This run uses the IHP SG13G2 PDK with a modified .lib file. The gates' delay, capacitance and power values were changed, so the results differ from those of the original IHP SG13G2. The other PDK files (.lef, .gds, wire RC) are unchanged.

==> config.mk <==
export PLATFORM = ihp-sg13g2
export DESIGN_NAME = param_bcd_timer
export DESIGN_NICKNAME = d
export VERILOG_FILES = /design/src/rtl/timer_pkg.sv /design/src/rtl/bcd_digit_counter.sv /design/src/rtl/param_bcd_timer.sv
export SDC_FILE = /design/constraint.sdc
export NUM_CORES = 1
export LEC_CHECK = 0
export BUFFER_PORTS_ARGS = -buffer_cell sg13g2_buf_2
export CELL_PAD_IN_SITES_DETAIL_PLACEMENT = 0
export CELL_PAD_IN_SITES_GLOBAL_PLACEMENT = 1
export CORE_MARGIN = 20
export CORE_UTILIZATION = 42
export DETAILED_ROUTE_END_ITERATION = 8
export GPL_TIMING_DRIVEN = 0
export LIB_FILES = /design/modified/sg13g2_stdcell_typ_1p20V_25C.lib
export PLACE_DENSITY = 0.82
export SLEW_MARGIN = 20
export SYNTH_ARGS = -nofsm -noshare
export SYNTH_HDL_FRONTEND = slang
export SYNTH_SLANG_ARGS = --single-unit
==> constraint.sdc <==
create_clock -name CLOCK_50 -period 1.4 [get_ports CLOCK_50]
set_input_delay 0.28 -clock CLOCK_50 [delete_from_list [all_inputs] [get_ports CLOCK_50]]
set_output_delay 0.28 -clock CLOCK_50 [all_outputs]
set_load 0.05 [all_outputs]
==> src/rtl/timer_pkg.sv <==
// Shared constants and helpers for the BCD timer: digit width, per-digit
// modulus and prescaler counter sizing.
// Pure compile-time content, no logic.
package timer_pkg;

  localparam int BCD_W = 4;

  // Highest value a digit may hold: tens-of-seconds and tens-of-minutes
  // positions stop at 5 in MM:SS mode, everything else is decimal.
  function automatic logic [BCD_W-1:0] digit_max(input int idx, input bit mmss);
    if (mmss && (idx == 1 || idx == 3)) begin
      return 4'd5;
    end
    return 4'd9;
  endfunction

  // Width of the prescaler counter that runs 0..DIV-1 (at least 1 bit).
  function automatic int prescale_w(input int clk_hz, input int tick_hz);
    int div;
    div = clk_hz / tick_hz;
    return (div <= 2) ? 1 : $clog2(div);
  endfunction

endpackage

==> src/rtl/bcd_digit_counter.sv <==
// One BCD digit with parallel load (clamped to max), up/down step on en.
// Digit register updates on the edge after en/load; at_max/at_zero are
// combinational decodes of the stored digit for the carry chain.
module bcd_digit_counter
  import timer_pkg::*;
(
  input  logic             clk,
  input  logic             rst,
  input  logic             en,
  input  logic             up,
  input  logic             load,
  input  logic [BCD_W-1:0] load_val,
  input  logic [BCD_W-1:0] max,
  output logic [BCD_W-1:0] digit,
  output logic             at_max,
  output logic             at_zero
);

  assign at_max  = (digit == max);
  assign at_zero = (digit == '0);

  // Load clamps out-of-range values; a step rolls over at max/zero.
  always_ff @(posedge clk or posedge rst) begin
    if (rst) begin
      digit <= '0;
    end else if (load) begin
      digit <= (load_val > max) ? max : load_val;
    end else if (en) begin
      if (up) begin
        digit <= at_max ? '0 : digit + 4'd1;
      end else begin
        digit <= at_zero ? max : digit - 4'd1;
      end
    end
  end

endmodule

==> src/rtl/param_bcd_timer.sv <==
// N-digit BCD up/down timer with clock-enable prescaler, load, wrap/saturate.
// Digits/Tick/Overflow/Done update one cycle after the prescaler reaches DIV-1.
// Hold and Done freeze prescaler phase and digits; Load always wins.
module param_bcd_timer
  import timer_pkg::*;
#(
  parameter int CLK_HZ     = 50000000,
  parameter int TICK_HZ    = 1,
  parameter int NUM_DIGITS = 4,
  parameter int MMSS_MODE  = 1
) (
  input  logic                        CLOCK_50,
  input  logic                        Reset,
  input  logic                        Direction,
  input  logic                        Hold,
  input  logic                        WrapEn,
  input  logic                        Load,
  input  logic [BCD_W*NUM_DIGITS-1:0] LoadValue,
  output logic [BCD_W*NUM_DIGITS-1:0] Digits,
  output logic                        Tick,
  output logic                        Overflow,
  output logic                        Done
);

  localparam int DIV = CLK_HZ / TICK_HZ;
  localparam int PW  = prescale_w(CLK_HZ, TICK_HZ);
  localparam logic [PW-1:0] LAST = PW'(DIV - 1);

  logic [PW-1:0]         cnt;
  logic                  tick_evt;
  logic                  count_step;
  logic                  terminal;
  logic                  stall;
  logic [NUM_DIGITS-1:0] at_max;
  logic [NUM_DIGITS-1:0] at_zero;
  logic [NUM_DIGITS-1:0] roll;
  logic [NUM_DIGITS-1:0] en;

  assign tick_evt   = (cnt == LAST);
  assign count_step = tick_evt && !Load && !Done && !Hold;
  assign terminal   = Direction ? (&at_max) : (&at_zero);
  // Saturating terminal tick: digits stay put, only Done/Tick react.
  assign stall      = terminal && !WrapEn;
  assign roll       = Direction ? at_max : at_zero;

  // Prescaler: cleared by load, frozen by Done or Hold, otherwise free-running.
  always_ff @(posedge CLOCK_50 or posedge Reset) begin
    if (Reset) begin
      cnt <= '0;
    end else if (Load) begin
      cnt <= '0;
    end else if (!Done && !Hold) begin
      cnt <= tick_evt ? '0 : cnt + PW'(1);
    end
  end

  // Ripple-free enable chain: digit d steps when every lower digit rolls over.
  always_comb begin
    logic run;
    en  = '0;
    run = count_step && !stall;
    for (int i = 0; i < NUM_DIGITS; i++) begin
      en[i] = run;
      run   = run && roll[i];
    end
  end

  for (genvar d = 0; d < NUM_DIGITS; d++) begin : g_dig
    localparam logic [BCD_W-1:0] MAXD = digit_max(d, MMSS_MODE != 0);
    bcd_digit_counter u_digit (
      .clk      (CLOCK_50),
      .rst      (Reset),
      .en       (en[d]),
      .up       (Direction),
      .load     (Load),
      .load_val (LoadValue[d*BCD_W +: BCD_W]),
      .max      (MAXD),
      .digit    (Digits[d*BCD_W +: BCD_W]),
      .at_max   (at_max[d]),
      .at_zero  (at_zero[d])
    );
  end

  // Registered event pulses and the sticky saturation flag.
  always_ff @(posedge CLOCK_50 or posedge Reset) begin
    if (Reset) begin
      Tick     <= 1'b0;
      Overflow <= 1'b0;
      Done     <= 1'b0;
    end else begin
      Tick     <= count_step;
      Overflow <= count_step && terminal && WrapEn;
      if (Load) begin
        Done <= 1'b0;
      end else if (count_step && stall) begin
        Done <= 1'b1;
      end
    end
  end

endmodule

==> ihp-sg13g2_excerpts/config.mk <==
# Excerpt of ihp-sg13g2/config.mk
# A value set with ?= is a default, which the design's own settings replace.
export DONT_USE_CELLS += \
sg13g2_lgcp_1 \
sg13g2_sighold \
sg13g2_slgcp_1 \
sg13g2_dfrbp_2
export IO_PLACER_V ?= Metal2
export IO_PLACER_H ?= Metal3
export MIN_ROUTING_LAYER    ?= Metal2
export MAX_ROUTING_LAYER    ?= Metal5
==> ihp-sg13g2_excerpts/tech.lef <==
# Excerpt of ihp-sg13g2/lef/sg13g2_tech.lef
LAYER Metal1
  TYPE ROUTING ;
  DIRECTION HORIZONTAL ;
  PITCH 0.42 ;
  WIDTH 0.16 ;
END Metal1
LAYER Metal2
  TYPE ROUTING ;
  DIRECTION VERTICAL ;
  PITCH 0.48 ;
  WIDTH 0.20 ;
END Metal2
LAYER Metal3
  TYPE ROUTING ;
  DIRECTION HORIZONTAL ;
  PITCH 0.42 ;
  WIDTH 0.20 ;
END Metal3
LAYER Metal4
  TYPE ROUTING ;
  DIRECTION VERTICAL ;
  PITCH 0.48 ;
  WIDTH 0.20 ;
END Metal4
LAYER Metal5
  TYPE ROUTING ;
  DIRECTION HORIZONTAL ;
  PITCH 0.42 ;
  WIDTH 0.20 ;
END Metal5
# Excerpt of ihp-sg13g2/lef/sg13g2_stdcell.lef
SITE CoreSite
  CLASS CORE ;
  SIZE 0.48 BY 3.78 ;
END CoreSite
==> ihp-sg13g2_excerpts/setRC.tcl <==
# Excerpt of ihp-sg13g2/setRC.tcl
# Resistance in kohm and capacitance in pF, per um of wire. Final timing uses extracted values instead.
set_layer_rc -layer Metal2 -resistance 2.53519E-03 -capacitance 1.69121E-04
set_layer_rc -layer Metal3 -resistance 1.54329E-03 -capacitance 1.82832E-04
set_layer_rc -layer Metal4 -resistance 6.31424E-04 -capacitance 1.66454E-04
set_layer_rc -layer Metal5 -resistance 6.84051E-04 -capacitance 8.57431E-05
set_wire_rc -signal -resistance 2.07259E-03 -capacitance 1.73072E-04
set_wire_rc -clock -resistance 2.48603E-03 -capacitance 1.44812E-04
==> ihp-sg13g2_excerpts/modified/cells.lib <==
/* Modified .lib (not the original IHP SG13G2 values) */
/* Excerpt of the modified library that the flow read. Cells: for some kinds of gate, the type with
   the most total area after synthesis of run 1. Some cells of the worst setup path after layout of
   run 1 are included. Some of that path's arcs have their delay table, with only the index points
   near the path's slews and loads. The other tables are samples, cut to their first index points.
   Everything else is left out. */
/* /design/modified/sg13g2_stdcell_typ_1p20V_25C.lib (modified) */
library (sg13g2_stdcell_typ_1p20V_25C) {
  delay_model : table_lookup;
  capacitive_load_unit (1,pf);
  leakage_power_unit : "1pW";
  time_unit : "1ns";
  voltage_unit : "1V";
  nom_voltage : 1.2;
  power_lut_template (POWER_7x7ds1) {
    variable_1 : input_transition_time;
    variable_2 : total_output_net_capacitance;
  }
  lu_table_template (TIMING_DELAY_7x7ds1) {
    variable_1 : input_net_transition;
    variable_2 : total_output_net_capacitance;
  }
  power_lut_template (passive_POWER_7x1ds1) {
    variable_1 : input_transition_time;
  }
  cell (sg13g2_a21oi_1) {
    area : 9.072;
    cell_leakage_power : 104.174;
    pin (Y) {
      direction : "output";
      function : "!((A1*A2)+B1)";
      max_capacitance : 0.3;
      timing () {
        related_pin : "A1";
        timing_sense : negative_unate;
        timing_type : combinational;
        cell_rise (TIMING_DELAY_7x7ds1) {
          index_1 ("0.0186, 0.0966, 0.174");
          index_2 ("0.001, 0.0234");
          values ( \
            "0.050663, 0.192999", \
            "0.0784596, 0.228055", \
            "0.0936755, 0.257528" \
          );
        }
      }
    }
    pin (A1) {
      direction : "input";
      capacitance : 0.00343587;
    }
    pin (A2) {
      direction : "input";
      capacitance : 0.00347642;
    }
    pin (B1) {
      direction : "input";
      capacitance : 0.00328125;
    }
  }
  cell (sg13g2_and2_1) {
    area : 9.072;
    cell_leakage_power : 132.106;
    pin (X) {
      direction : "output";
      function : "(A*B)";
      max_capacitance : 0.3;
      timing () {
        related_pin : "A";
        timing_sense : positive_unate;
        timing_type : combinational;
        cell_rise (TIMING_DELAY_7x7ds1) {
          index_1 ("0.0186, 0.0966, 0.174");
          index_2 ("0.001, 0.0234, 0.039");
          values ( \
            "0.053038, 0.108066, 0.143028", \
            "0.0787898, 0.134596, 0.169498", \
            "0.0956888, 0.152156, 0.187238" \
          );
        }
      }
    }
    pin (A) {
      direction : "input";
      capacitance : 0.00223745;
    }
    pin (B) {
      direction : "input";
      capacitance : 0.00223179;
    }
  }
  cell (sg13g2_buf_16) {
    area : 45.36;
    pin (X) {
      direction : "output";
      function : "A";
      max_capacitance : 4.8;
      timing () {
        related_pin : "A";
        timing_sense : positive_unate;
        timing_type : combinational;
        cell_fall (TIMING_DELAY_7x7ds1) {
          index_1 ("0.0186, 0.0966");
          index_2 ("0.001, 0.3744, 0.624");
          values ( \
            "0.0890033, 0.18268, 0.23309", \
            "0.141221, 0.236722, 0.287008" \
          );
        }
      }
    }
    pin (A) {
      direction : "input";
      capacitance : 0.0143219;
    }
  }
  cell (sg13g2_buf_8) {
    area : 23.5872;
    cell_leakage_power : 609.567;
    pin (X) {
      direction : "output";
      function : "A";
      max_capacitance : 2.4;
    }
    pin (A) {
      direction : "input";
      capacitance : 0.00719526;
    }
  }
  cell (sg13g2_dfrbpq_1) {
    area : 48.9888;
    cell_leakage_power : 382.887;
    pin (Q) {
      direction : "output";
      function : "IQ";
      max_capacitance : 0.3;
    }
    pin (CLK) {
      direction : "input";
      capacitance : 0.0026035;
      internal_power () {
        rise_power (passive_POWER_7x1ds1) {
          index_1 ("0.0186, 0.0966, 0.174");
          values ( \
            "0.00706995, 0.00682272, 0.00683962" \
          );
        }
      }
    }
    pin (D) {
      direction : "input";
      capacitance : 0.00133444;
    }
    pin (RESET_B) {
      direction : "input";
      capacitance : 0.00478146;
    }
    ff (IQ,IQN) {
      clear : "RESET_B'";
      clocked_on : "CLK";
      next_state : "D";
    }
  }
  cell (sg13g2_dfrbpq_2) {
    area : 50.8032;
    pin (Q) {
      direction : "output";
      function : "IQ";
      max_capacitance : 0.6;
      timing () {
        related_pin : "CLK";
        timing_sense : non_unate;
        timing_type : rising_edge;
        cell_fall (TIMING_DELAY_7x7ds1) {
          index_1 ("0.0186, 0.0966");
          index_2 ("0.001, 0.0468, 0.078");
          values ( \
            "0.145113, 0.199377, 0.229878", \
            "0.177805, 0.232006, 0.262541" \
          );
        }
      }
    }
    pin (CLK) {
      direction : "input";
      capacitance : 0.00261232;
    }
    pin (D) {
      direction : "input";
      capacitance : 0.00133788;
    }
    pin (RESET_B) {
      direction : "input";
      capacitance : 0.00482288;
    }
    ff (IQ,IQN) {
      clear : "RESET_B'";
      clocked_on : "CLK";
      next_state : "D";
    }
  }
  cell (sg13g2_inv_1) {
    area : 5.4432;
    cell_leakage_power : 66.7834;
    pin (Y) {
      direction : "output";
      function : "!(A)";
      max_capacitance : 0.3;
      timing () {
        related_pin : "A";
        timing_sense : negative_unate;
        timing_type : combinational;
        cell_rise (TIMING_DELAY_7x7ds1) {
          index_1 ("0.0186, 0.0966");
          index_2 ("0.001, 0.0234");
          values ( \
            "0.0176856, 0.0730113", \
            "0.0342567, 0.109546" \
          );
        }
      }
    }
    pin (A) {
      direction : "input";
      capacitance : 0.00252336;
    }
  }
  cell (sg13g2_mux2_1) {
    area : 18.144;
    cell_leakage_power : 266.046;
    pin (X) {
      direction : "output";
      function : "(!S*A0)+(S*A1)";
      max_capacitance : 0.3;
      timing () {
        related_pin : "A1";
        timing_sense : positive_unate;
        timing_type : combinational;
        cell_fall (TIMING_DELAY_7x7ds1) {
          index_1 ("0.0966, 0.174");
          index_2 ("0.001, 0.0234");
          values ( \
            "0.113234, 0.179905", \
            "0.134375, 0.202916" \
          );
        }
      }
    }
    pin (A0) {
      direction : "input";
      capacitance : 0.00250249;
    }
    pin (A1) {
      direction : "input";
      capacitance : 0.00259615;
    }
    pin (S) {
      direction : "input";
      capacitance : 0.00454528;
    }
  }
  cell (sg13g2_nand3_1) {
    area : 9.072;
    pin (Y) {
      direction : "output";
      function : "!(A*B*C)";
      max_capacitance : 0.3;
      timing () {
        related_pin : "A";
        timing_sense : negative_unate;
        timing_type : combinational;
        cell_rise (TIMING_DELAY_7x7ds1) {
          index_1 ("0.0186, 0.0966");
          index_2 ("0.001, 0.0234");
          values ( \
            "0.0245939, 0.0858117", \
            "0.0473224, 0.127073" \
          );
        }
      }
    }
    pin (A) {
      direction : "input";
      capacitance : 0.00236141;
    }
    pin (B) {
      direction : "input";
      capacitance : 0.00246778;
    }
    pin (C) {
      direction : "input";
      capacitance : 0.00244292;
    }
  }
  cell (sg13g2_nand4_1) {
    area : 10.8864;
    cell_leakage_power : 60.4374;
    pin (Y) {
      direction : "output";
      function : "!(A*B*C*D)";
      max_capacitance : 0.3;
    }
    pin (A) {
      direction : "input";
      capacitance : 0.00235424;
    }
    pin (B) {
      direction : "input";
      capacitance : 0.00246848;
    }
    pin (C) {
      direction : "input";
      capacitance : 0.00248384;
    }
    pin (D) {
      direction : "input";
      capacitance : 0.00245946;
    }
  }
  cell (sg13g2_nor2_1) {
    area : 7.2576;
    cell_leakage_power : 60.5342;
    pin (Y) {
      direction : "output";
      function : "!(A+B)";
      max_capacitance : 0.3;
      internal_power () {
        related_pin : "B";
        rise_power (POWER_7x7ds1) {
          index_1 ("0.0186, 0.0966, 0.174");
          index_2 ("0.001, 0.0234");
          values ( \
            "0.00163174, 0.00193694", \
            "0.00157081, 0.00175191", \
            "0.00168337, 0.00173576" \
          );
        }
      }
    }
    pin (A) {
      direction : "input";
      capacitance : 0.00255417;
    }
    pin (B) {
      direction : "input";
      capacitance : 0.00245201;
    }
  }
  cell (sg13g2_nor4_2) {
    area : 21.7728;
    pin (Y) {
      direction : "output";
      function : "!(A+B+C+D)";
      max_capacitance : 0.6;
      timing () {
        related_pin : "D";
        timing_sense : negative_unate;
        timing_type : combinational;
        cell_rise (TIMING_DELAY_7x7ds1) {
          index_1 ("0.0186, 0.0966, 0.174");
          index_2 ("0.001, 0.0468, 0.078");
          values ( \
            "0.0498127, 0.271931, 0.4197", \
            "0.0692298, 0.292425, 0.440765", \
            "0.083528, 0.314269, 0.462465" \
          );
        }
      }
    }
    pin (A) {
      direction : "input";
      capacitance : 0.00483746;
    }
    pin (B) {
      direction : "input";
      capacitance : 0.00480241;
    }
    pin (C) {
      direction : "input";
      capacitance : 0.00476453;
    }
    pin (D) {
      direction : "input";
      capacitance : 0.00464853;
    }
  }
  cell (sg13g2_o21ai_1) {
    area : 9.072;
    cell_leakage_power : 163.366;
    pin (Y) {
      direction : "output";
      function : "!((A1+A2)*B1)";
      max_capacitance : 0.3;
      timing () {
        related_pin : "A1";
        timing_sense : negative_unate;
        timing_type : combinational;
        cell_fall (TIMING_DELAY_7x7ds1) {
          index_1 ("0.0186, 0.0966, 0.174");
          index_2 ("0.001, 0.0234");
          values ( \
            "0.0653432, 0.199351", \
            "0.103229, 0.248943", \
            "0.126739, 0.29088" \
          );
        }
      }
      internal_power () {
        related_pin : "B1";
        rise_power (POWER_7x7ds1) {
          index_1 ("0.0186, 0.0966");
          index_2 ("0.001, 0.0234, 0.039");
          values ( \
            "0.00162257, 0.00211461, 0.00210731", \
            "0.00147563, 0.00188848, 0.00192582" \
          );
        }
      }
    }
    pin (A1) {
      direction : "input";
      capacitance : 0.00269724;
    }
    pin (A2) {
      direction : "input";
      capacitance : 0.00267248;
    }
    pin (B1) {
      direction : "input";
      capacitance : 0.0025677;
    }
  }
  cell (sg13g2_or3_1) {
    area : 12.7008;
    cell_leakage_power : 106.073;
    pin (X) {
      direction : "output";
      function : "(A+B+C)";
      max_capacitance : 0.3;
    }
    pin (A) {
      direction : "input";
      capacitance : 0.00223104;
    }
    pin (B) {
      direction : "input";
      capacitance : 0.00217376;
    }
    pin (C) {
      direction : "input";
      capacitance : 0.00206665;
    }
  }
  cell (sg13g2_or4_1) {
    area : 14.5152;
    pin (X) {
      direction : "output";
      function : "(A+B+C+D)";
      max_capacitance : 0.3;
      timing () {
        related_pin : "B";
        timing_sense : positive_unate;
        timing_type : combinational;
        cell_fall (TIMING_DELAY_7x7ds1) {
          index_1 ("0.0186, 0.0966");
          index_2 ("0.001, 0.0234");
          values ( \
            "0.183138, 0.270941", \
            "0.20993, 0.29789" \
          );
        }
      }
    }
    pin (A) {
      direction : "input";
      capacitance : 0.00222555;
    }
    pin (B) {
      direction : "input";
      capacitance : 0.00214755;
    }
    pin (C) {
      direction : "input";
      capacitance : 0.00211938;
    }
    pin (D) {
      direction : "input";
      capacitance : 0.00204877;
    }
  }
  cell (sg13g2_xnor2_1) {
    area : 14.5152;
    cell_leakage_power : 146.075;
    pin (Y) {
      direction : "output";
      function : "!(A^B)";
      max_capacitance : 0.3;
      timing () {
        related_pin : "A";
        timing_sense : non_unate;
        timing_type : combinational;
        cell_rise (TIMING_DELAY_7x7ds1) {
          index_1 ("0.0186, 0.0966");
          index_2 ("0.001, 0.0234");
          values ( \
            "0.0451488, 0.154724", \
            "0.0680084, 0.181424" \
          );
        }
      }
    }
    pin (A) {
      direction : "input";
      capacitance : 0.00483474;
    }
    pin (B) {
      direction : "input";
      capacitance : 0.00437595;
    }
  }
}
(results with the modified .lib)
Word level (Yosys, flattened, before mapping)
Index checks and enable logic that the tools add are counted.
{"block": "word_totals", "register_bits": 45, "inputBits": 22, "word_cells": 86, "latch_bits": 0, "ramBits": 0, "out_inout_bits": 19, "romBits": 0, "memories": 0}
{"block": "op_classes", "n_reduce_logical": 29, "n_mux": 31, "n_addsub": 9, "shift": 0, "n_bitwise": 0, "n_mul": 0, "div": 0, "n_lt_le_gt_ge": 4, "n_eq_ne": 5}
{"operator": "2-to-1 mux 4 bit", "n": 24}
{"operator": "2-to-1 mux 26 bit", "n": 3}
{"operator": "adder 26 x 1 -> 26 bit (second input constant)", "n": 1}
{"operator": "== test 26 bit (second input constant)", "n": 1}
{"operator": "adder 4 x 1 -> 4 bit (second input constant)", "n": 4}
{"operator": "zero test 4 bit", "n": 4}
{"operator": "subtractor 4 x 1 -> 4 bit (second input constant)", "n": 4}
{"operator": "logical AND 1 bit", "n": 12}
{"operator": "nonzero test 2 bit", "n": 6}
{"operator": "== test 4 x 3 -> 1 bit (second input constant)", "n": 2}
{"operator": "== test 4 bit (second input constant)", "n": 2}
{"operator": "> comparator 4 x 3 -> 1 bit (second input constant)", "n": 2}
{"operator": "> comparator 4 bit (second input constant)", "n": 2}
{"operator": "AND reduction 4 bit", "n": 2}
{"operator": "zero test 1 bit", "n": 5}
{"operator": "2-to-1 mux 1 bit", "n": 3}
{"operator": "2-to-1 mux 3 bit", "n": 1}

Depth between registers and ports, before layout
Gate-level depths: netlist of run 1.
{"block": "logic_depth", "ltp_word": 11, "depth_mapped": 10}

Modules after synthesis
From an unflattened synthesis of run 1, not the netlist that was laid out.
{"block": "hier_totals", "hier_cells": 562, "area_unflattened_um2": 7509.7}
{"module": "bcd_digit_counter", "n_inst": 4, "area_per_inst_um2": 1110.4, "seq_area_each_um2": 196.0, "cells_per_inst": 91}
{"module": "param_bcd_timer", "n_inst": 1, "area_per_inst_um2": 3068.2, "seq_area_each_um2": 1420.7, "cells_per_inst": 198}

Least setup slack after synthesis of run 1
Ideal clock, no wire load.
{"block": "synth_timing", "kind": "register -> register", "from": "register g_dig[3].u_digit.digit[0]", "to": "register g_dig[2].u_digit.digit[3]", "path_slack_ns": -0.168, "stages_incl_launch_ff": 11, "n_path_buf": 3, "arrival_ns": 1.463, "required_time_ns": 1.295, "path_cell_list": "dfrbpq_1 buf_8 or4_1 nor4_2 o21ai_1 buf_4 nand3_1 buf_8 o21ai_1 nand4_1 mux2_1"}
{"block": "synth_between", "elab_chain_cells": 9, "elab_cells_between_ends": 11, "classes_between": "eq/ne (1); mux (1); reduce/logical (9)"}
{"element": "from (decl)", "line_no": "bcd_digit_counter.sv:14", "text": "output logic [BCD_W-1:0] digit,"}
{"element": "from (signal assigned)", "line_no": "bcd_digit_counter.sv:27", "text": "digit <= (load_val > max) ? max : load_val;"}
{"element": "from (signal assigned)", "line_no": "bcd_digit_counter.sv:30", "text": "digit <= at_max ? '0 : digit + 4'd1;"}
{"element": "from (signal assigned)", "line_no": "bcd_digit_counter.sv:32", "text": "digit <= at_zero ? max : digit - 4'd1;"}
{"element": "== test 4 x 3 -> 1 bit or zero test 4 bit (tied branches)", "line_no": "bcd_digit_counter.sv:19, bcd_digit_counter.sv:20"}
{"element": "AND reduction 4 bit", "line_no": "param_bcd_timer.sv:41", "text": "assign terminal = Direction ? (&at_max) : (&at_zero);"}
{"element": "2-to-1 mux 1 bit *", "line_no": "param_bcd_timer.sv:41"}
{"element": "logical AND 1 bit *", "line_no": "param_bcd_timer.sv:43", "text": "assign stall = terminal && !WrapEn;"}
{"element": "zero test 1 bit *", "line_no": "param_bcd_timer.sv:61", "text": "run = count_step && !stall;"}
{"element": "logical AND 1 bit *", "line_no": "param_bcd_timer.sv:61"}
{"element": "logical AND 1 bit * (2 in a row)", "line_no": "param_bcd_timer.sv:64", "text": "run = run && roll[i];"}
{"element": "nonzero test 2 bit (no line) *"}
{"element": "to (signal assigned)", "line_no": "bcd_digit_counter.sv:27"}
{"element": "to (signal assigned)", "line_no": "bcd_digit_counter.sv:30"}
{"element": "to (signal assigned)", "line_no": "bcd_digit_counter.sv:32"}
{"element": "to (decl)", "line_no": "bcd_digit_counter.sv:14"}
Every way passes the cells marked *; elsewhere a longest branch is shown, timed or not.
A chain may end at the register's enable or synchronous reset.

Final worst setup path of run 1
Same ends and word-level chain as after synthesis.

The excerpt's cells in the synthesized netlist of run 1
{"lib_cell": "dfrbpq_1", "n": 45, "total_area_um2": 2204.5}
{"lib_cell": "o21ai_1", "n": 42, "total_area_um2": 381.0}
{"lib_cell": "nor2_1", "n": 51, "total_area_um2": 370.1}
{"lib_cell": "a21oi_1", "n": 26, "total_area_um2": 235.9}
{"lib_cell": "buf_8", "n": 8, "total_area_um2": 188.7}
{"lib_cell": "xnor2_1", "n": 13, "total_area_um2": 188.7}
{"lib_cell": "nand4_1", "n": 15, "total_area_um2": 163.3}
{"lib_cell": "nand3_1", "n": 17, "total_area_um2": 154.2}
{"lib_cell": "and2_1", "n": 13, "total_area_um2": 117.9}
{"lib_cell": "inv_1", "n": 16, "total_area_um2": 87.1}
{"lib_cell": "or3_1", "n": 4, "total_area_um2": 50.8}
{"lib_cell": "mux2_1", "n": 2, "total_area_um2": 36.3}
{"lib_cell": "or4_1", "n": 2, "total_area_um2": 29.0}
{"lib_cell": "nor4_2", "n": 1, "total_area_um2": 21.8}
{"lib_cell": "other types (20)", "n": 129, "total_area_um2": 1362.2}
{"lib_cell": "total", "n": 384, "total_area_um2": 5591.6}

Worst setup path after layout of run 1, arc by arc
With extracted wires. A load is pins plus wire; the timer also models wire resistance, so a delay can differ from the table's value at that load.
{"block": "layout_path_start", "kind": "register -> register", "launch_clk_at_ns": 0.3392}
{"lib_cell": "dfrbpq_2", "arc": "CLK -> Q", "edges": "rise -> fall", "input_wire_delay_ns": 0.0000, "input_transition_ns": 0.0628, "load_cap_pF": 0.0188, "cell_delay_ns": 0.1846, "t_out_ns": 0.5238}
{"lib_cell": "buf_16", "arc": "A -> X", "edges": "fall -> fall", "input_wire_delay_ns": 0.0002, "input_transition_ns": 0.0361, "load_cap_pF": 0.0278, "cell_delay_ns": 0.1074, "t_out_ns": 0.6314}
{"lib_cell": "or4_1", "arc": "B -> X", "edges": "fall -> fall", "input_wire_delay_ns": 0.0005, "input_transition_ns": 0.0305, "load_cap_pF": 0.0109, "cell_delay_ns": 0.2259, "t_out_ns": 0.8578}
{"lib_cell": "nor4_2", "arc": "D -> Y", "edges": "fall -> rise", "input_wire_delay_ns": 0.0002, "input_transition_ns": 0.0665, "load_cap_pF": 0.0067, "cell_delay_ns": 0.0895, "t_out_ns": 0.9475}
{"lib_cell": "o21ai_1", "arc": "A1 -> Y", "edges": "rise -> fall", "input_wire_delay_ns": 0.0000, "input_transition_ns": 0.0957, "load_cap_pF": 0.0035, "cell_delay_ns": 0.1191, "t_out_ns": 1.0666}
{"lib_cell": "buf_4", "arc": "A -> X", "edges": "fall -> fall", "input_wire_delay_ns": 0.0000, "input_transition_ns": 0.0670, "load_cap_pF": 0.0234, "cell_delay_ns": 0.1429, "t_out_ns": 1.2095}
{"lib_cell": "nand3_1", "arc": "A -> Y", "edges": "fall -> rise", "input_wire_delay_ns": 0.0001, "input_transition_ns": 0.0464, "load_cap_pF": 0.0211, "cell_delay_ns": 0.0935, "t_out_ns": 1.3030}
{"lib_cell": "buf_1", "arc": "A -> X", "edges": "rise -> rise", "input_wire_delay_ns": 0.0002, "input_transition_ns": 0.1006, "load_cap_pF": 0.0057, "cell_delay_ns": 0.1380, "t_out_ns": 1.4412}
{"lib_cell": "or3_2", "arc": "C -> X", "edges": "rise -> rise", "input_wire_delay_ns": 0.0000, "input_transition_ns": 0.0494, "load_cap_pF": 0.0033, "cell_delay_ns": 0.0868, "t_out_ns": 1.5280}
{"lib_cell": "nand4_1", "arc": "B -> Y", "edges": "rise -> fall", "input_wire_delay_ns": 0.0000, "input_transition_ns": 0.0260, "load_cap_pF": 0.0054, "cell_delay_ns": 0.1048, "t_out_ns": 1.6328}
{"lib_cell": "mux2_1", "arc": "A1 -> X", "edges": "fall -> fall", "input_wire_delay_ns": 0.0001, "input_transition_ns": 0.1044, "load_cap_pF": 0.0017, "cell_delay_ns": 0.1174, "t_out_ns": 1.7503}
{"block": "layout_path_end", "arrival_ns": 1.7503, "required_time_ns": 1.6476, "path_slack_ns": -0.1027}

(results with the modified .lib)
==> results of run 1 <==
[power groups by stage]
stage	Sequential, mW	Clock (mW)	Combinational (mW)
2_1_floorplan	1.22	0	0.213
3_3_place_gp	1.17	0	0.360
3_5_place_dp	1.17	0	0.381
4_1_cts	1.16	0.477	0.425
5_1_grt	1.17	0.534	0.473
6_report	1.16	0.463	0.434
[path summary, 6_finish.rpt]
path	from	to	slack (ns)
setup / recovery	g_dig[3].u_digit.digit[0]	g_dig[2].u_digit.digit[3]	-0.10
hold / removal	LoadValue[4]	g_dig[1].u_digit.digit[0]	0.14
max in group asynchronous	Reset	cnt[18]	0.22
setup reg to reg	g_dig[3].u_digit.digit[0]	g_dig[2].u_digit.digit[3]	-0.10
min in group asynchronous	Reset	g_dig[3].u_digit.digit[3]	0.37
hold reg to reg	cnt[4]	cnt[4]	0.28
[stage by stage]
| stage | std cells | setup slack [ns] |
|---|---|---|
| floorplan | 384 | -0.0620 |
| global placement | 423 | -0.245 |
| detailed placement | 452 | -0.473 |
| CTS | 493 | -0.0856 |
| global route | 509 | -0.225 |
| finish | 509 | -0.103 |
[area by class of cell]
class,count,area [sq um],share of cell area
buffer,16,252,0.0358
timing repair buffer,119,1290,0.183
clock buffer,13,160,0.0227
multi-input combinational,297,3010,0.427
sequential,45,2230,0.316
clock inverter,3,16.3,0.00232
inverter,16,87.1,0.0124
[routing by layer]
layer,vias up,routed length [um],share of wire
Metal1,1630,-,-
Metal2,1509,6270,0.49
Metal3,110,5940,0.47
Metal4,0,490,0.039
Metal5,-,0,0
[cells in the final DEF, fill, tap and decap left out, types with 2 or more instances in the layout]
master    netlist  final
a21oi_1        26     22
a21oi_2         0      4
a221oi_1        5      5
a22oi_1        10     10
and2_1         13     10
and2_2          0      3
and3_1          3      3
and4_1          8      8
and4_2          2      2
buf_1           7     73
buf_16          0      9
buf_2           5     47
buf_4           6     12
buf_8           8      7
dfrbpq_1       45     31
dfrbpq_2        0     14
inv_1          16     19
mux2_1          2      2
nand2_1        21     20
nand2_2         1      2
nand2b_1       16     16
nand3_1        17     17
nand3b_1        3      3
nand4_1        15     15
nor2_1         51     51
nor2b_1         7      6
nor3_1         10      8
nor3_2          0      2
nor4_1          8      5
nor4_2          1      4
o21ai_1        42     42
or2_1           4      4
or3_1           4      4
or4_1           2      2
xnor2_1        13     13
xor2_1         10     10
[registers in the layout, indices dropped and copies added (netlist names)]
signal / cells
cnt: 26
g_dig.u_digit.digit: 16
Done: 1
Overflow: 1
Tick: 1
[critical path, cell delays in order, from the launching register on]
cell and delay (ns):
dfrbpq_2 0.18, buf_16 0.11, or4_1 0.23, nor4_2 0.09, o21ai_1 0.12, buf_4 0.14, nand3_1 0.09, buf_1 0.14
or3_2 0.09, nand4_1 0.10, mux2_1 0.12
[kinds of logic (layout without fill, tap and decap cells)]
family / after synthesis / in the layout
flip-flops: 45 / 45
XOR/XNOR: 23 / 23
AND/OR/NAND/NOR: 189 / 189
multiplexers: 2 / 2
buffers and inverters: 42 / 167
AO/OA/AOI/OAI: 83 / 83
[repair_timing]
item / CTS / global route
gates resized for setup: 55 / 13
setup buffers: 35 / 17
hold buffers: 0 / 0
pin swaps: 26 / 22
setup endpoints to repair: 20 / 23
==> flow_metrics.tcl, run 1 <==
set metrics [dict create \
    p_int_mw 1.48 \
    fp.dieW_um 155 \
    place_congestion 0.510 \
    synth_top_cell_area_share 0.394 \
    netlist_instances 384 \
    yosysWarnings 1 \
    pin_count 41 \
    grt_overflow 0 \
    synth_compound_area_frac 0.143 \
    comb_power_share 0.211 \
    worst_pin_slew_ns 0.328 \
    p_leak_nw 285 \
    place_area_sq_mm 0.00627 \
    die_h_um 155 \
    fanout_violations 0 \
    routedWlPerCell_um 24.9 \
    power.share.clock 0.224 \
    drive_above_1_share 0.216 \
    routed_wl_um 12700 \
    path_clk_slew_ns 0.07 \
    synth.area.mux_share 0.00649 \
    ys_ff_latch 45 \
    cts_num_sinks 45 \
    crit_type "reg2reg" \
    postSynthAreaPerCell_sq_um 14.6 \
    yosys.area.top_type "dfrbpq_1" \
    use_metal2 0.171 \
    whs_path_depth 3 \
    drc 0 \
    drtAntennaViolNets 0 \
    total_power_mw 2.06 \
    synth-xor-area-share 0.0597 \
    end_kind "flop" \
    synthTopCellsByArea "dfrbpq_1, o21ai_1, nor2_1" \
    crit_path_start_kind "flop" \
    yosysSeqAreaShare 0.394 \
    initial_core_util 0.443 \
    status "finished, violations left" \
    syn_nets 406 \
    p_seq_frac 0.565 \
    synth.most_common_cell "nor2_1" \
    groute.usage.overall 0.0712 \
    hpwl_um 9010 \
    power_switching_share 0.279 \
    rsz0062_at_grt "true" \
    fmax_ghz 0.665 \
    powerDensity_mw_per_mm2 292 \
    cp_max_fo 6 \
    critical_path_arrival_ns 1.75 \
    crit_required_ns 1.65 \
    via_per_inst 6.38 \
    taps 0 \
    slew_headroom 0.869 \
    cts_root_buf "buf_4" \
    cts_buffers 9 \
    switchingPower_mw 0.575 \
    portBuffers 39 \
    antenna_found_initial 0 \
    rows 29 \
    r2r_cells 10 \
    vias 3249 \
    synthTopCellsByCount "nor2_1, dfrbpq_1, o21ai_1, a21oi_1, nand2_1" \
    yosysUniqueCellTypes 34 \
    grt_max_degree 9 \
    top_usage_layer "Metal2" \
    hold_path.class "in2reg" \
    setup_violations 13 \
    clock_skew_ns 0.00954 \
    grt_pass1_wl_um 19600 \
    core_area_sq_mm 0.0126 \
    tns_ns -0.702 \
    violations "setup timing" \
    drt_first_pass_iters 4 \
    fill_cells 727 \
    clkLatencyLatePin_ns 0.34 \
    grt_pass1_vias 3138 \
    synth-simple-area-share 0.315 \
    clock_path_buffers 2 \
    cts_tree "done" \
    ir_drop_v 0.00685 \
    drv_cap 0 \
    hold_viol_final 0 \
    final_cell_area_sq_mm 0.00705 \
    htreeDepth 3 \
    finalWorstSetupSlack_ns -0.103 \
    antenna_cells 0 \
    fin_crit_ns 1.50 \
    whs_ns 0.136 \
    syn_area_sq_mm 0.00559 \
    grt_use_metal3 0.116 \
    layout.nets 526 \
    area.growth.synth_to_final_pct 26.0 \
    final_util 0.558 \
    synth_comb_area_leader "simple AND/OR/NAND/NOR gates" \
    min_period_over_period 1.07 \
    use_metal4 0.00421 \
    drv_slew 0 \
    dieArea_sq_mm 0.0241 \
    drtIter0Drc 166 \
    synth_flop_cell "dfrbpq_1" \
]
No activity file was read; power rests on OpenSTA's default activity.
==> run 2: changes to the inputs <==
--- a/config.mk
+++ b/config.mk
@@ -5,7 +5,7 @@
 export SDC_FILE = /design/constraint.sdc
 export NUM_CORES = 1
 export LEC_CHECK = 0
-export BUFFER_PORTS_ARGS = -buffer_cell sg13g2_buf_2
+export BUFFER_PORTS_ARGS = -buffer_cell sg13g2_buf_1
 export CELL_PAD_IN_SITES_DETAIL_PLACEMENT = 0
 export CELL_PAD_IN_SITES_GLOBAL_PLACEMENT = 1
 export CORE_MARGIN = 20
(results with the modified .lib)
==> flow_metrics.tcl, run 2 (synthesized netlist as in run 1, its figures left out) <==
set metrics [dict create \
    status "finished, violations left" \
    violations "setup timing" \
    grt_pass1_vias 3170 \
    crit_path_start_kind "flop" \
    pin_count 41 \
    slew_headroom 0.863 \
    grt_max_degree 9 \
    grt_pass1_wl_um 19800 \
    initial_core_util 0.443 \
    ir_drop_v 0.00529 \
    critPathCapture "g_dig[1].u_digit.digit[2]" \
    hpwl_um 8980 \
    drv_slew 0 \
    setup_violations 14 \
    dieArea_sq_mm 0.0241 \
    htreeDepth 3 \
    crit_type "reg2reg" \
    end_kind "flop" \
    core_area_sq_mm 0.0126 \
    grt_overflow 0 \
    rows 29 \
    layout.nets 539 \
    r2r-start "g_dig[3].u_digit.digit[0]" \
    antenna_found_initial 0 \
    fmax_ghz 0.608 \
    drc 0 \
    final_util 0.564 \
    hold_viol_final 0 \
    cts_tree "done" \
    crit_required_ns 1.61 \
    finalWorstSetupSlack_ns -0.245 \
    worstReg2RegEnd "g_dig[1].u_digit.digit[2]" \
    place_congestion 0.510 \
    clock_path_buffers 2 \
    rsz0062_at_grt "true" \
    worst_pin_slew_ns 0.344 \
    powerDensity_mw_per_mm2 289 \
    drv_cap 0 \
    drt_first_pass_iters 4 \
    drtAntennaViolNets 0 \
    critical_path_arrival_ns 1.85 \
    area.growth.synth_to_final_pct 27.4 \
    p_leak_nw 283 \
    die_h_um 155 \
    top_regs "cnt (26), g_dig.u_digit.digit (16)" \
    total_power_mw 2.06 \
    cts_num_sinks 45 \
    cts_buffers 9 \
    portBuffers 39 \
    min_period_over_period 1.17 \
    clkLatencyLatePin_ns 0.34 \
    drive_above_1_share 0.167 \
    hold_path.class "in2reg" \
    fill_cells 711 \
    final_common_cell "buf_1" \
    r2r_slack_ns -0.24 \
    clock_skew_ns 0.00925 \
    largest-register "cnt" \
    drtIter0Drc 191 \
    groute.usage.overall 0.0711 \
    r2r_cells 10 \
    taps 0 \
    cp_max_fo 5 \
    vias 3252 \
    cts_root_buf "buf_4" \
    via_per_inst 6.23 \
    fin_crit_ns 1.64 \
    routed_wl_um 13200 \
    mostFrequentLayoutCells "buf_1, nor2_1, o21ai_1" \
    path_clk_slew_ns 0.06 \
    antenna_cells 0 \
    setup.worst_path.start "g_dig[3].u_digit.digit[0]" \
    fp.dieW_um 155 \
    largest_register_ffs 26 \
    fanout_violations 0 \
    routedWlPerCell_um 25.3 \
    pre_cts_slack_ns -0.509 \
]
-- run 2: cell count changes in the layout (fill, tap and decap cells not counted), sizes merged --
cell	delta
buf	+13
-- run 2: what timing repair did --
action                                 CTS  global route
setup buffers                           35            32
endpoints found under the hold margin    0             0
gates resized for setup                 55            30
setup endpoints to repair               19            36
hold buffers                             0             0
pin swaps                               29            34
-- run 2: worst max-delay path: stages, from the launching register on --
cell,delay [ns]
dfrbpq_2,0.19
buf_16,0.11
and4_2,0.07
and4_2,0.07
o21ai_1,0.12
buf_4,0.20
nand4_1,0.14
buf_2,0.19
nor4_2,0.16
a22oi_1,0.12
o21ai_1,0.16
-- run 2: metal layers --
layer   global-route usage  routed length, um  vias up
Metal5                   0                  0        -
Metal4             0.00191                649        0
Metal3               0.112               5950      108
Metal2               0.179               6630     1493
Metal1                   -                  -     1651
-- run 2: cell type report --
type	instances	area [sq um]	area share
multi-input cells	297	3060	0.429
flip-flops and latches	45	2240	0.314
repair buffers	133	1350	0.189
plain buffers	15	220	0.0308
clock buffers	13	160	0.0224
inverters	16	87.1	0.0122
clock inverters	3	16.3	0.00229
-- run 2: worst min path at each step --
stage                  from                         to  cells after the start
2_1_floorplan        cnt[4]                     cnt[4]                      2
3_3_place_gp         cnt[4]                     cnt[4]                      2
3_5_place_dp        cnt[11]                    cnt[11]                      2
4_1_cts        LoadValue[4]  g_dig[1].u_digit.digit[0]                      3
5_1_grt        LoadValue[4]  g_dig[1].u_digit.digit[0]                      3
6_report       LoadValue[4]  g_dig[1].u_digit.digit[0]                      3
-- run 2: report_power, final --
group	internal (mW)	switching, mW
logic	0.169	0.265
registers	1.13	0.0327
clock network	0.178	0.283
total	1.48	0.580
-- run 2: metrics by stage --
step                TNS, ns  instances  hold slack, ns  area (sq um)
finish                -1.21        522           0.145          7120
global route          -2.79        522           0.118          7120
global placement      -3.42        423           0.257          5990
CTS                  -0.533        494           0.124          6870
detailed placement   -10.91        453           0.262          6200
floorplan           -0.0783        384           0.245          5700
==> run 3: changes to the inputs <==
--- a/config.mk
+++ b/config.mk
@@ -18,3 +18,4 @@
 export SYNTH_ARGS = -nofsm -noshare
 export SYNTH_HDL_FRONTEND = slang
 export SYNTH_SLANG_ARGS = --single-unit
+export TNS_END_PERCENT = 20
(results with the modified .lib)
==> flow_metrics.tcl, run 3 (synthesized netlist as in run 1, its figures left out) <==
set metrics [dict create \
    status "finished, violations left" \
    violations "setup timing" \
    ir_drop_v 0.00760 \
    cts_tree "done" \
    r2r-start "Done" \
    drt_first_pass_iters 4 \
    min_period_over_period 1.12 \
    area.growth.synth_to_final_pct 25.8 \
    tns_ns -1.28 \
    crit_required_ns 1.61 \
    crit_buf_inv 2 \
    min_from "LoadValue[4]" \
    grt_pass1_vias 3152 \
    slowest_stage "dfrbpq_1" \
    path_clk_slew_ns 0.06 \
    r2r_cells 9 \
    grt_pass1_wl_um 19500 \
    slew_headroom 0.865 \
    mostFrequentLayoutCells "buf_1, nor2_1, o21ai_1" \
    taps 0 \
    cpPeakStageDelay_ns 0.21 \
    final_util 0.557 \
    path_cells "nor3_1 -> and2_1 -> and4_1 -> buf_8 -> nand3_1 -> buf_1 -> o21ai_1 -> nor2_1 -> a22oi_1" \
    setup.worst_path.start "Done" \
    htreeDepth 3 \
    finalWorstSetupSlack_ns -0.161 \
    grt_max_degree 9 \
    layout.nets 524 \
    antenna_found_initial 0 \
    fanout_violations 0 \
    groute.usage.overall 0.0701 \
    largest-register "cnt" \
    cts_root_buf "buf_4" \
    drv_cap 0 \
    clkLatencyLatePin_ns 0.33 \
    die_h_um 155 \
    drtIter0Drc 133 \
    cts_buffers 9 \
    dieArea_sq_mm 0.0241 \
    vias 3110 \
    clock_path_buffers 2 \
    cpLargestDelayFamily "simple AND/OR/NAND/NOR gates" \
    final_common_cell "buf_1" \
    antenna_cells 0 \
    routed_wl_um 12300 \
    hold_path.class "in2reg" \
    rsz0062_at_grt "true" \
    top_regs "cnt (26), g_dig.u_digit.digit (16)" \
    cts.hold.buffers_added 0 \
    hpwl_um 8980 \
    grt_overflow 0 \
    worstReg2RegEnd "g_dig[2].u_digit.digit[2]" \
    fp.dieW_um 155 \
    powerDensity_mw_per_mm2 292 \
    initial_core_util 0.443 \
    p_leak_nw 286 \
    end_kind "flop" \
    whs_path_depth 3 \
    fmax_ghz 0.640 \
    rows 29 \
    hold_viol_final 0 \
    whs_ns 0.143 \
    worst_pin_slew_ns 0.339 \
    place_congestion 0.501 \
    r2r_slack_ns -0.16 \
    drtAntennaViolNets 0 \
    cp_max_fo 8 \
    critical_path_arrival_ns 1.77 \
    portBuffers 39 \
    clock_skew_ns 0.00881 \
    routedWlPerCell_um 24.3 \
    crit_path_start_kind "flop" \
    pin_count 41 \
    largest_register_ffs 26 \
    drive_above_1_share 0.146 \
    fin_crit_ns 1.56 \
    drc 0 \
    via_per_inst 6.13 \
    min_to "g_dig[1].u_digit.digit[0]" \
    setup_violations 15 \
    crit_type "reg2reg" \
    core_area_sq_mm 0.0126 \
    drv_slew 0 \
    total_power_mw 2.05 \
    cts_num_sinks 45 \
]
## run 3: how the worst max path moves through the flow
stage | slack, ns | depth (start not counted) | endpoint
floorplan | -0.06 | 10 | g_dig[2].u_digit.digit[3]
global placement | -0.28 | 10 | g_dig[2].u_digit.digit[3]
detailed placement | -0.46 | 11 | g_dig[0].u_digit.digit[2]
CTS | -0.12 | 10 | g_dig[2].u_digit.digit[2]
global route | -0.23 | 9 | g_dig[1].u_digit.digit[2]
finish | -0.16 | 9 | g_dig[2].u_digit.digit[2]
## run 3: report_power, final
group	internal, mW	switching, mW
clock network	0.178	0.278
registers	1.13	0.0317
logic	0.180	0.258
total	1.49	0.567
## run 3: cell type report
class / instances / area, sq um
Inverter: 16 / 87.1
Sequential cell: 45 / 2230
Buffer: 18 / 299
Clock buffer: 13 / 160
Multi-Input combinational cell: 297 / 3010
Clock inverter: 3 / 16.3
Fill cell: 710 / 5590
Timing Repair Buffer: 115 / 1230
## run 3: worst reg2reg max path: stages (launching register included)
cell and delay (ns):
dfrbpq_1 0.21, nor3_1 0.21, and2_1 0.11, and4_1 0.14, buf_8 0.12, nand3_1 0.20
buf_1 0.17, o21ai_1 0.15, nor2_1 0.05, a22oi_1 0.09
## run 3: metrics by stage
step	area, sq um	setup WS [ns]	instances
finish	7030	-0.161	507
global route	7030	-0.231	507
CTS	6800	-0.124	493
detailed placement	6200	-0.462	453
global placement	5990	-0.279	423
floorplan	5700	-0.0620	384
## run 3: per-layer routing
layer   vias up  part of all wire  wire [um]  GRT usage
Metal5        -                 0          0          0
Metal4        0             0.046        570    0.00211
Metal3       87              0.47       5760      0.114
Metal2     1394              0.49       5990      0.171
Metal1     1629                 -          -          -
## run 3: repair_timing
item	CTS	global route
pin swaps	22	24
gates cloned	0	0
endpoints found under the hold margin	0	0
setup buffers	31	16
setup endpoints to repair	22	37
gates resized for setup	47	25
